## src/rtl/seg7_pkg.sv

```systemverilog
// Shared helpers for the multiplexed 7-segment scanner.
//  - hex_to_seg : 4-bit nibble to segment pattern, bit order g..a (bit6..bit0)
//  - off_level  : inactive pin level for a given active-low setting
//  - *_bank_lsb : bit offset of one bank inside the flattened input buses
package seg7_pkg;

    function automatic logic [6:0] hex_to_seg(input logic [3:0] nib);
        logic [6:0] s;
        s = 7'h00;
        case (nib)
            4'h0: s = 7'h3F;
            4'h1: s = 7'h06;
            4'h2: s = 7'h5B;
            4'h3: s = 7'h4F;
            4'h4: s = 7'h66;
            4'h5: s = 7'h6D;
            4'h6: s = 7'h7D;
            4'h7: s = 7'h07;
            4'h8: s = 7'h7F;
            4'h9: s = 7'h6F;
            4'hA: s = 7'h77;
            4'hB: s = 7'h7C;
            4'hC: s = 7'h39;
            4'hD: s = 7'h5E;
            4'hE: s = 7'h79;
            4'hF: s = 7'h71;
            default: s = 7'h00;
        endcase
        return s;
    endfunction

    // An active-low pin is off when driven high, so the off level equals the flag.
    // The same value is also the XOR mask that converts logical to pin polarity.
    function automatic logic off_level(input bit act_lo);
        return act_lo;
    endfunction

    // di and dp: bank 0 occupies the low end of the bus.
    function automatic int di_bank_lsb(input int b, input int ndig);
        return b * ndig * 4;
    endfunction

    function automatic int dp_bank_lsb(input int b, input int ndig);
        return b * ndig;
    endfunction

    // pixels: bank 0 occupies the HIGH end of the bus (reverse bank order).
    function automatic int pix_bank_lsb(input int b, input int nbank, input int ndig);
        return (nbank - 1 - b) * ndig * 8;
    endfunction

endpackage

```

## src/rtl/seg7_bank_dec.sv

```systemverilog
// Combinational segment decoder for one display bank.
//  nibbles : NDIG hex nibbles of this bank (snapshot), digit d at [d*4 +: 4]
//  pixels  : NDIG raw segment bytes of this bank (snapshot), digit d at [d*8 +: 8]
//  dp      : NDIG decimal points (hex mode only)
//  direct  : 1 selects raw pixels, 0 selects hex decode
//  lzb     : leading-zero blanking enable (hex mode only)
//  idx     : digit currently being scanned
//  seg     : logical (active-high) segments, bit7 = dp, bits 6..0 = g..a
module seg7_bank_dec
    import seg7_pkg::*;
#(
    parameter int NDIG  = 4,
    parameter int IDX_W = 2
) (
    input  logic [NDIG*4-1:0] nibbles,
    input  logic [NDIG*8-1:0] pixels,
    input  logic [NDIG-1:0]   dp,
    input  logic              direct,
    input  logic              lzb,
    input  logic [IDX_W-1:0]  idx,
    output logic [7:0]        seg
);

    logic [3:0] nib;
    logic [7:0] pix;
    logic       dp_bit;
    logic       upper_nonzero;
    logic       blank;

    always_comb begin
        // NOTE: every signal written here gets a default first, so no path
        // leaves one unassigned and no latch is inferred.
        nib           = 4'h0;
        pix           = 8'h00;
        dp_bit        = 1'b0;
        upper_nonzero = 1'b0;
        for (int d = 0; d < NDIG; d++) begin
            if (IDX_W'(d) == idx) begin
                nib    = nibbles[d*4 +: 4];
                pix    = pixels[d*8 +: 8];
                dp_bit = dp[d];
            end
            // Any nonzero nibble at or above the scanned digit keeps it lit.
            if (d >= int'(idx) && nibbles[d*4 +: 4] != 4'h0) begin
                upper_nonzero = 1'b1;
            end
        end

        // Digit 0 is never blanked so an all-zero value still shows "0".
        blank = lzb && (idx != '0) && !upper_nonzero;

        if (direct) begin
            seg = pix;
        end else if (blank) begin
            seg = 8'h00;
        end else begin
            seg = {dp_bit, hex_to_seg(nib)};
        end
    end

endmodule

```

## src/rtl/seg7_nxm_scan.sv

```systemverilog
// Multiplexed 7-segment driver: NBANK banks of NDIG digits scanned in lockstep.
//  clk    : system clock
//  reset  : asynchronous, active-low reset
//  di     : hex nibbles, bank b digit d = di[(b*NDIG+d)*4 +: 4]
//  pixels : raw segments, bank b digit d = pixels[((NBANK-1-b)*NDIG+d)*8 +: 8]
//  dp     : decimal points, indexed like di
//  direct : 1 = pixels drive segments, 0 = hex decode of di
//  lzb    : leading-zero blanking (hex mode only)
//  bright : PWM duty, 0 = dark, all-ones = full on (not snapshotted)
//  seg    : bank b = seg[b*8 +: 8], bit7 = dp, bits 6..0 = g..a
//  an     : bank b = an[b*NDIG +: NDIG], bit d selects digit d
//  frame  : one-clock pulse at each frame start
// All display inputs except bright are snapshotted once per frame so a
// CPU update never tears a frame.
module seg7_nxm_scan
    import seg7_pkg::*;
#(
    parameter int NBANK      = 2,
    parameter int NDIG       = 4,
    parameter int PRESC_W    = 16,
    parameter int PWM_W      = 4,
    parameter bit SEG_ACT_LO = 1'b1,
    parameter bit AN_ACT_LO  = 1'b1
) (
    input  logic                    clk,
    input  logic                    reset,
    input  logic [NBANK*NDIG*4-1:0] di,
    input  logic [NBANK*NDIG*8-1:0] pixels,
    input  logic [NBANK*NDIG-1:0]   dp,
    input  logic                    direct,
    input  logic                    lzb,
    input  logic [PWM_W-1:0]        bright,
    output logic [NBANK*8-1:0]      seg,
    output logic [NBANK*NDIG-1:0]   an,
    output logic                    frame
);

    localparam int                    IDX_W    = $clog2(NDIG);
    localparam logic [IDX_W-1:0]      IDX_LAST = IDX_W'(NDIG - 1);
    // The off pattern doubles as the polarity XOR mask.
    localparam logic [NBANK*8-1:0]    SEG_OFF  = {(NBANK*8){off_level(SEG_ACT_LO)}};
    localparam logic [NBANK*NDIG-1:0] AN_OFF   = {(NBANK*NDIG){off_level(AN_ACT_LO)}};

    logic [PRESC_W-1:0]      presc;
    logic [IDX_W-1:0]        idx;
    logic                    first_tick;
    logic                    tick;
    logic                    wrap;
    logic                    capture;

    logic [NBANK*NDIG*4-1:0] snap_di;
    logic [NBANK*NDIG*8-1:0] snap_pix;
    logic [NBANK*NDIG-1:0]   snap_dp;
    logic                    snap_direct;
    logic                    snap_lzb;

    logic [PWM_W-1:0]        pwm;
    logic                    slot_on;
    logic [NDIG-1:0]         digit_onehot;
    logic [NBANK*8-1:0]      seg_logic;
    logic [NBANK*NDIG-1:0]   an_logic;

    assign tick    = &presc;
    assign wrap    = tick && (idx == IDX_LAST);
    // The first tick after reset also captures, so fresh inputs appear
    // without waiting a whole frame.
    assign capture = tick && (wrap || first_tick);

    // Scan timing: prescaler and digit index.
    always_ff @(posedge clk or negedge reset) begin
        if (!reset) begin
            presc      <= '0;
            idx        <= '0;
            first_tick <= 1'b1;
        end else begin
            // NOTE: sequential state uses non-blocking assignments so every
            // register samples pre-edge values regardless of statement order.
            presc <= presc + PRESC_W'(1);
            if (tick) begin
                idx        <= wrap ? '0 : idx + IDX_W'(1);
                first_tick <= 1'b0;
            end
        end
    end

    // Frame snapshot of the display inputs.
    always_ff @(posedge clk or negedge reset) begin
        if (!reset) begin
            // NOTE: the wide snapshot registers are reset deliberately, so the
            // display shows a defined pattern before the first capture.
            snap_di     <= '0;
            snap_pix    <= '0;
            snap_dp     <= '0;
            snap_direct <= 1'b0;
            snap_lzb    <= 1'b0;
        end else if (capture) begin
            snap_di     <= di;
            snap_pix    <= pixels;
            snap_dp     <= dp;
            snap_direct <= direct;
            snap_lzb    <= lzb;
        end
    end

    // Brightness: compare the top prescaler bits against bright. The first
    // clock of every slot is dark so the previous digit cannot ghost.
    assign pwm          = presc[PRESC_W-1 -: PWM_W];
    assign slot_on      = ((&bright) || (pwm < bright)) && (presc != '0);
    assign digit_onehot = NDIG'(1) << idx;

    for (genvar b = 0; b < NBANK; b++) begin : g_bank
        seg7_bank_dec #(
            .NDIG  (NDIG),
            .IDX_W (IDX_W)
        ) u_dec (
            .nibbles (snap_di[di_bank_lsb(b, NDIG) +: NDIG*4]),
            .pixels  (snap_pix[pix_bank_lsb(b, NBANK, NDIG) +: NDIG*8]),
            .dp      (snap_dp[dp_bank_lsb(b, NDIG) +: NDIG]),
            .direct  (snap_direct),
            .lzb     (snap_lzb),
            .idx     (idx),
            .seg     (seg_logic[b*8 +: 8])
        );

        assign an_logic[b*NDIG +: NDIG] = slot_on ? digit_onehot : '0;
    end

    // Registered pin drivers with polarity applied.
    always_ff @(posedge clk or negedge reset) begin
        if (!reset) begin
            seg   <= SEG_OFF;
            an    <= AN_OFF;
            frame <= 1'b0;
        end else begin
            seg   <= seg_logic ^ SEG_OFF;
            an    <= an_logic ^ AN_OFF;
            frame <= wrap;
        end
    end

endmodule

```

## config.mk

```make
export PLATFORM = ihp-sg13g2
export DESIGN_NAME = seg7_nxm_scan
export DESIGN_NICKNAME = d
export VERILOG_FILES = /design/src/rtl/seg7_pkg.sv /design/src/rtl/seg7_bank_dec.sv /design/src/rtl/seg7_nxm_scan.sv
export SDC_FILE = /design/constraint.sdc
export NUM_CORES = 1
export LEC_CHECK = 0
export ABC_AREA = 1
export BUFFER_PORTS_ARGS = -buffer_cell sg13g2_buf_2
export CAP_MARGIN = 15
export CORE_MARGIN = 22
export CORE_UTILIZATION = 50
export DETAILED_ROUTE_END_ITERATION = 7
export PLACE_DENSITY = 0.74
export SLEW_MARGIN = 20
export SYNTH_ARGS = -nofsm -noshare
export SYNTH_HDL_FRONTEND = slang
export SYNTH_SLANG_ARGS = --single-unit
```

## constraint.sdc

```tcl
create_clock -name clk -period 4.79 [get_ports clk]
set_input_delay 0.958 -clock clk [delete_from_list [all_inputs] [get_ports clk]]
set_output_delay 0.958 -clock clk [all_outputs]
set_load 0.005 [all_outputs]
```

---- After elaboration in Yosys (flattened, before gate mapping) ----
Memory sizes are Yosys's and may differ from the RTL's.
Cells that the tools add are included.
cells by class
  $add $sub $neg .......................... 2
  magnitude comparators ................... 4
  eq/ne operators ......................... 4
  shifts and indexed selects .............. 1
  mux-type cells .......................... 38
  bitwise gates (word level) .............. 2
  reductions and logical operators ........ 29
operators with widths
  operator                                            number
  two-way mux 8 bit                                   12
  two-way mux 4 bit                                   9
  nonzero test 4 bit                                  8
  adder 16 x 1 -> 16 bit, second input constant       1
  two-way mux 1 bit                                   16
  NOT 16 bit                                          1
  AND reduction 16 bit                                1
  nonzero test 16 bit                                 1
  logical AND 1 bit                                   12
  NOT 8 bit                                           1
  equality test 2 bit, first input constant           2
  >= comparator 1 x 2 -> 1 bit, first input constant  2
  less-than comparator 4 bit                          1
  AND reduction 4 bit                                 1
  left shift 1 x 2 -> 4 bit, first input constant     1
  adder 2 x 1 -> 2 bit, second input constant         1
  equality test 1 x 2 -> 1 bit, first input constant  1
  equality test 2 bit, second input constant          1
  >= comparator 2 bit, first input constant           1
  zero test 1 bit                                     2
  zero test 2 bit                                     1
  logical OR 1 bit                                    2
  two-way mux 2 bit                                   1
  nonzero test 2 bit                                  1
word-level totals
  register bits after elaboration ......... 150
  memory bits (read-only) ................. 224
  input bits .............................. 112
  output and inout bits ................... 25
  logic and storage cells ................. 93
  memories kept ........................... 2
memory list
  memory            depth  bits a word  rd ports  clocked after Yosys merged registers in  write ports  RTL line        RTL
  (name not given)  16     7            1         0                                        0            seg7_pkg.sv:10  case (nib)
  (name not given)  16     7            1         0                                        0            seg7_pkg.sv:10

---- Longest topological paths before layout ----
Gate-level depths: netlist of run 1.
  depth after elaboration ................. 11
  gate-level depth with buffers ........... 13
  mapped depth without buffers ............ 12

---- Cells and area by module ----
A second synthesis of run 1 with hierarchy kept.
unflattened totals
  cells, all modules ...................... 884
  area, all modules ....................... 14062.1 µm²
by module, submodules not included
  module                           instances  cells an instance  area each (µm²)  sequential area each (µm²)
  seg7_nxm_scan                    1          603                11338.2          7152.4
  seg7_bank_dec (g_bank[0].u_dec)  1          140                1385.5           0.0
  seg7_bank_dec (g_bank[1].u_dec)  1          141                1338.4           0.0

---- Worst setup path before layout of run 1 ----
OpenSTA, ideal clock, no wires.
  path type ............................... register -> register
  start ................................... register presc[0]
  end ..................................... register snap_di[29]
  library setup time ...................... 0.119 ns
  data arrival time ....................... 1.472 ns
  data required time ...................... 4.671 ns
  slack ................................... 3.199 ns
  cell stages (with the launch flop) ...... 14
  path buffers ............................ 4
  period minus slack after synthesis ...... 1.591 ns
  cells stage by stage .................... dfrbpq_1 -> nand2_2 -> nor3_2 -> nand4_1 -> nor3_2 -> nand3_1 -> buf_4 -> nor2_2 -> nand3_1 -> buf_4 -> buf_16 -> buf_8 -> nand2_2 -> nand2_1
between the ends
  cells in the longest elaborated chain, start to end .. 4
ends and longest elaborated chain
  element                   RTL line             RTL
  start: declaration        seg7_nxm_scan.sv:44  logic [PRESC_W-1:0] presc;
  start signal: assignment  seg7_nxm_scan.sv:78  presc <= presc + PRESC_W'(1);
  AND reduction 16 bit *    seg7_nxm_scan.sv:63  assign tick = &presc;
  logical AND 1 bit         seg7_nxm_scan.sv:64  assign wrap = tick && (idx == IDX_LAST);
  logical OR 1 bit          seg7_nxm_scan.sv:67  assign capture = tick && (wrap || first_tick);
  logical AND 1 bit *       seg7_nxm_scan.sv:67
  end signal: assignment    seg7_nxm_scan.sv:97  snap_di <= di;
  end: declaration          seg7_nxm_scan.sv:51  logic [NBANK*NDIG*4-1:0] snap_di;
Mark *: on every way between the ends. The rest lies on a longest branch, timed or not.
A chain may end at the register's enable or synchronous reset.

---- Worst setup path after layout of run 1 ----
  start ................................... register presc[0]
  end ..................................... register snap_pix[45]
between the ends
  cells in the longest elaborated chain, start to end .. 4
ends and longest elaborated chain
  element                 RTL line             RTL
  AND reduction 16 bit *  seg7_nxm_scan.sv:63
  logical AND 1 bit       seg7_nxm_scan.sv:64
  logical OR 1 bit        seg7_nxm_scan.sv:67
  logical AND 1 bit *     seg7_nxm_scan.sv:67
  end signal: assignment  seg7_nxm_scan.sv:98  snap_pix <= pixels;
  end: declaration        seg7_nxm_scan.sv:52  logic [NBANK*NDIG*8-1:0] snap_pix;
Marks and branches as above.

==> results of run 1 <==
## registers in the layout, indices dropped and copies added (netlist names)
| register | cells |
|---|---|
| snap_dp | 8 |
| snap_pix | 64 |
| frame | 1 |
| snap_di | 32 |
| presc | 16 |
| snap_direct | 1 |
| seg | 16 |
| snap_lzb | 1 |
| an | 4 |
| idx | 2 |
| first_tick | 1 |
## worst max path at each step
stage | start | end | slack [ns]
6_report | presc[0]$_DFF_PN0_ | snap_pix[45]$_DFFE_PN0P_ | 2.31
5_1_grt | presc[0]$_DFF_PN0_ | snap_pix[59]$_DFFE_PN0P_ | 2.05
4_1_cts | presc[0]$_DFF_PN0_ | snap_pix[45]$_DFFE_PN0P_ | 2.32
3_5_place_dp | presc[0]$_DFF_PN0_ | snap_pix[45]$_DFFE_PN0P_ | 2.33
3_3_place_gp | presc[0]$_DFF_PN0_ | snap_pix[60]$_DFFE_PN0P_ | 2.47
2_1_floorplan | presc[0]$_DFF_PN0_ | snap_di[29]$_DFFE_PN0P_ | 3.20
## synth_stat cells, drive strengths merged
cell type  instances
nand2            258
dfrbpq           146
nand3            124
inv               63
buf               56
a21oi             40
a22oi             37
nor2              25
o21ai             24
nand2b            10
a21o               9
nor2b              9
nor4               7
nor3               6
xnor2              6
a221oi             4
nand3b             4
xor2               3
nand4              2
and3               1
or2                1
## critical path: cells and delay by family, from the launching register on
kind                   cells  cell delay [ns]
and+or+nand+nor            9             1.48
buffers and inverters      4             0.66
DFF                        1             0.22
## final cells by class
class / count / area, um^2 / share of cell area, %
inverter: 63 / 343 / 2.16
multi-input combinational: 570 / 4930 / 31.1
sequential: 146 / 7150 / 45.1
clock buffer: 49 / 1500 / 9.49
clock inverter: 14 / 76.2 / 0.481
timing repair buffer: 221 / 1850 / 11.7
## through the flow
stage	hold slack [ns]	total power (uW)	utilization, %
after floorplan	0.263	1510	-
after global placement	0.275	1560	55.9
after detailed placement	0.278	1560	55.9
after CTS	0.286	2990	62.1
after global routing	0.300	3040	62.1
final	0.284	2980	62.1
## kinds of logic after synthesis
family | Yosys count
buffers and inverters | 119
AND/OR/NAND/NOR | 447
flip-flops | 146
XOR/XNOR | 9
AO/OA/AOI/OAI | 114
## power groups by stage
stage / combinational, uW / sequential (uW) / clock, uW
floorplan: 0.928 / 1510 / 0
global placement: 52.0 / 1510 / 0
detailed placement: 52.4 / 1510 / 0
CTS: 52.6 / 1500 / 1440
global route: 56.8 / 1500 / 1490
finish: 52.1 / 1500 / 1430
## routing by layer
| metal | wire length (um) | up-vias |
|---|---|---|
| Metal4 | 749 | 0 |
| Metal2 | 14600 | 2801 |
| Metal1 | - | 3315 |
| Metal3 | 12100 | 109 |
| Metal5 | 0 | - |
==> results.cfg, run 1 <==
[status]
status = finished, violations left
violations = fanout limit

[clock_network]
cts.sinks = 146
cts_buffer_depth = 3
clk_latency_ns = 0.36
cts_resized = 0
cts.clk_slew.worst_paths_ns = 0.03
cts_tree = built
numCtsBuffers = 49
holdBufCountCts = 0
cts_root_buf = buf_8
cts-htree-levels = 5
postCtsSetupBuffers = 0

[logic_synthesis]
synth_compound_area_share_pct = 8.87
seq_area_frac_synth_pct = 55.0
synth_nets = 947
netlist.top_cell.by_area = dfrbpq_1
netlist_area_mm2 = 0.0130
synth_comb_area_leader = simple AND/OR/NAND/NOR gates
muxShareOfSynthArea_pct = 0
syn_inst = 835
synth-simple-area-share_pct = 28.0
syn_area_per_cell_um2 = 15.6
ys_ff_latch = 146
ys_types = 28
synth.area.top_cells = dfrbpq_1 55%, nand2_1 14%, nand3_1 8.6%, a22oi_1 3.1%, a21oi_1 2.8%
ys_warn_count = 1
synth-xor-area-share_pct = 1.00
synth_top_area_share_pct = 55.0

[detailed_routing]
vias = 6225
drt-initial-drc-count = 299
wl_per_cell_um = 25.8
vias_per_cell = 5.86
drt_wl_total_um = 27400
firstDrtPassIters = 4
drc = 0
ant_nets = 0

[global_routing]
busiest_layer = Metal2
metal4_usage_pct = 0
use_metal2_pct = 21.7
grt_util_metal3_pct = 13.7
antenna_found_initial = 0
grtUsageTotal_pct = 8.63
grt_max_degree = 17
grt_pass1_vias = 6486
gr-total-overflow = 0
grt_pass1_wl_um = 42100

[floorplan]
ioPinCount = 137
die_w_um = 205
start_util_pct = 51.0
rows = 42
taps = 0
die_area_mm2 = 0.0422
core_area_mm2 = 0.0255
die_y_um = 205

[setup_path]
cp_slowest_cell = nand3_1
worstReg2RegStart = presc[0]$_DFF_PN0_
worstPathRequired_ns = 5.03
cpMostUsedCell = buf_1
arrival_ns = 2.72
r2r_cells = 13
max_stage_delay_ns = 0.27
critPathCaptureType = flip-flop
worstPathCellList = nand2_2, nor3_2, nand4_1, nor3_2, nand3_1, nor2_2, nand3_1, buf_1, buf_1, buf_1, buf_1, nand2_1, nand2_1
rrSetupSlack_ns = 2.31
crit_fanout = 8
crit_type = flip-flop to flip-flop
r2r_end = snap_pix[45]$_DFFE_PN0P_
worstSetupStartpointType = flip-flop

[power]
p_int_uw = 2520
p_comb_share_pct = 1.7
sequentialPowerShare_pct = 50.3
p_sw_uw = 457
power_frac_clock_pct = 48.0
p_sw_share_pct = 15.3
ir_drop_mv = 2.22
cellLeakagePower_uw = 0.716
power_density_mw_per_mm2 = 188

[layout]
drive_gt1_share_pct = 18.8
areaGrowthSynthToFinish_pct = 21.8
final_common_cell = nand2_1
layout_common_cells = 247 x nand2_1, 146 x dfrbpq_1, 136 x buf_2
layout.cells.non_filler = 1063
final_cell_area_mm2 = 0.0159
fill_cells = 1342
antennaDiodeCount = 0
final_nets = 1163

[placement]
gp_congestion = 0.538
hpwlAfterDp_um = 21300
preCtsSetupSlack_ns = 2.33
dp_cells = 1000
port_buffers = 136
dpl-instance-area_mm2 = 0.0143

[sta]
worst_slack_ns = 2.31
finalSetupViolCount = 0
hold_viol = 0
finalCritPeriodShare_pct = 51.7
drv_slew = 0
rsz0062_at_grt = no
max_slew_margin_pct = 83.8
fmax_ghz = 0.404
fin_skew_ns = 0.00384
timing.setup.tns_ns = 0
drv_fanout = 1
period_needed_ns = 2.48
worst_slew_pin_slew_ns = 0.406

[run]
maxCapViolCount = 0

[min_path]
min_from = snap_pix[30]$_DFFE_PN0P_
min_path_cells = 2
holdPathEnd = snap_pix[30]$_DFFE_PN0P_
hold_path.class = flip-flop to flip-flop
Power figures use the tool's default switching activity.
==> run 2: changes to the inputs <==
Settings changed: ABC_AREA 1 to 0, PLACE_DENSITY 0.74 to 0.77.
Clock period 4.79 ns to 2.1 ns, I/O delays scaled along.
==> results.cfg, run 2 <==
[status]
status = finished, violations left
violations = fanout limit

[clock_network]
numCtsBuffers = 49
cts_resized = 0
postCtsSetupBuffers = 0
cts.sinks = 146
cts_buffer_depth = 3
holdBufCountCts = 0
cts_tree = built
clk_latency_ns = 0.37
cts.clk_slew.worst_paths_ns = 0.02
cts-htree-levels = 5
cts_root_buf = buf_8

[logic_synthesis]
synth-xor-area-share_pct = 2.41
seq_area_frac_synth_pct = 56.5
syn_inst = 529
ys_types = 33
netlist.top_cell.by_area = dfrbpq_1
synth_common_cells = 146 x dfrbpq_1, 101 x mux2_1, 36 x inv_1
synth_top_area_share_pct = 56.5
synth_nets = 641
syn_area_per_cell_um2 = 23.9
ys_ff_latch = 146
synth_compound_area_share_pct = 3.41
muxShareOfSynthArea_pct = 23.3
synth_comb_area_leader = multiplexers
ys.flop_type = dfrbpq_1
synth_most_common_cell = dfrbpq_1
netlist_area_mm2 = 0.0127
synth-simple-area-share_pct = 7.84
ys_warn_count = 1
synth.area.top_cells = dfrbpq_1 57%, mux2_1 14%, mux4_1 7.8%, buf_16 1.8%, nand2_1 1.8%

[global_routing]
grt_max_degree = 17
grt_pass1_vias = 5082
antenna_found_initial = 0
gr-total-overflow = 0
grt_pass1_wl_um = 36800
grtUsageTotal_pct = 7.86

[setup_path]
arrival_ns = 2.06
crit_type = flip-flop to flip-flop
crit_fanout = 8
worstSetupStartpointType = flip-flop
critPathCaptureType = flip-flop
worstPathRequired_ns = 2.34

[run]
maxCapViolCount = 0

[floorplan]
ioPinCount = 137
rows = 41
taps = 0
die_y_um = 203
die_w_um = 203
start_util_pct = 51.4
core_area_mm2 = 0.0246
die_area_mm2 = 0.0412

[detailed_routing]
wl_per_cell_um = 31.6
vias_per_cell = 6.18
drc = 0
firstDrtPassIters = 4
drt_wl_total_um = 23800
ant_nets = 0
vias = 4651
top_layer = Metal4
drt-initial-drc-count = 143
metal4WireLength_um = 644
wl_metal3_um = 9830
metal2Wirelength_um = 13300

[layout]
layout.cells.non_filler = 753
antennaDiodeCount = 0
final_common_cell = buf_2
largest_reg_flops = 64
layout_common_cells = 148 x buf_2, 146 x dfrbpq_1, 101 x mux2_1
regMostFlops = snap_pix
fill_cells = 1182
areaGrowthSynthToFinish_pct = 21.6
reg.largest.list = snap_pix x64, snap_di x32
final_nets = 853
drive_gt1_share_pct = 27.6

[sta]
timing.setup.tns_ns = 0
fin_hold_ws_ns = 0.238
fmax_ghz = 0.549
rsz0062_at_grt = no
max_slew_margin_pct = 85.4
finalCritPeriodShare_pct = 86.7
fin_skew_ns = 0.0133
worst_slew_pin_slew_ns = 0.367
worst_slack_ns = 0.278
drv_slew = 0
period_needed_ns = 1.82
drv_fanout = 1
hold_viol = 0
finalSetupViolCount = 0

[placement]
gp_congestion = 0.557
hpwlAfterDp_um = 18500
preCtsSetupSlack_ns = 0.334
dp_cells = 690
port_buffers = 136

[power]
ir_drop_mv = 7.90
power_density_mw_per_mm2 = 462
cellLeakagePower_uw = 0.689

[min_path]
hold_path.class = input pin to flip-flop
==> run 2: routing by layer <==
| metal | vias to the layer above | GRT usage [%] |
|---|---|---|
| Metal1 | 2447 | - |
| Metal2 | 2122 | 20.6 |
| Metal3 | 82 | 11.7 |
| Metal4 | 0 | 0.0962 |
| Metal5 | - | 0 |
==> run 2: logic make-up after synthesis <==
group	Yosys count
multiplexers	133
AO/OA/AOI/OAI	44
AND/OR/NAND/NOR	108
XOR/XNOR	21
flip-flops	146
buffers and inverters	77
==> run 2: worst max-delay path, cell delays in order, from the launching register on <==
cell and delay (ns):
dfrbpq_1 0.23, nand4_1 0.18, nor4_2 0.30, nand3_1 0.22, a21oi_2 0.15, buf_8 0.12
buf_2 0.14, buf_2 0.17, mux2_1 0.18
==> run 2: power breakdown <==
part | switching (uW) | total (uW) | internal, uW
logic | 63.8 | 126 | 62.0
registers | 0.0807 | 3720 | 3720
clock network | 986 | 3260 | 2280
==> run 2: final cells by class <==
type                    count  area [um^2]  area share (%)
clock buffers              49         1500            9.78
clock inverters            14         76.2           0.495
inverters                  36          196            1.27
multi-input cells         306         4670            30.4
flip-flops and latches    146         7150            46.5
repair buffers            202         1780            11.6
==> run 2: worst paths after layout <==
| check | startpoint | endpoint | slack, ns | cells past startpoint |
|---|---|---|---|---|
| setup / recovery | presc[0]$_DFF_PN0_ | snap_direct$_DFFE_PN0P_ | 0.28 | 8 |
| max in group asynchronous | reset | snap_pix[26]$_DFFE_PN0P_ | 1.16 | 4 |
| hold reg to reg | presc[5]$_DFF_PN0_ | presc[5]$_DFF_PN0_ | 0.29 | 1 |
| hold / removal | pixels[12] | snap_pix[12]$_DFFE_PN0P_ | 0.24 | 2 |
| min in group asynchronous | reset | snap_pix[16]$_DFFE_PN0P_ | 0.42 | 2 |
| setup reg to reg | presc[0]$_DFF_PN0_ | snap_direct$_DFFE_PN0P_ | 0.28 | 8 |
==> run 2: per-stage QoR <==
step                power (uW)  utilization, %  area [um^2]
finish                    7110            62.5        15400
global placement          3870            56.1        13800
detailed placement        3880            56.1        13800
floorplan                 3760               -        12700
CTS                       7150            62.5        15400
global route              7300            62.5        15400
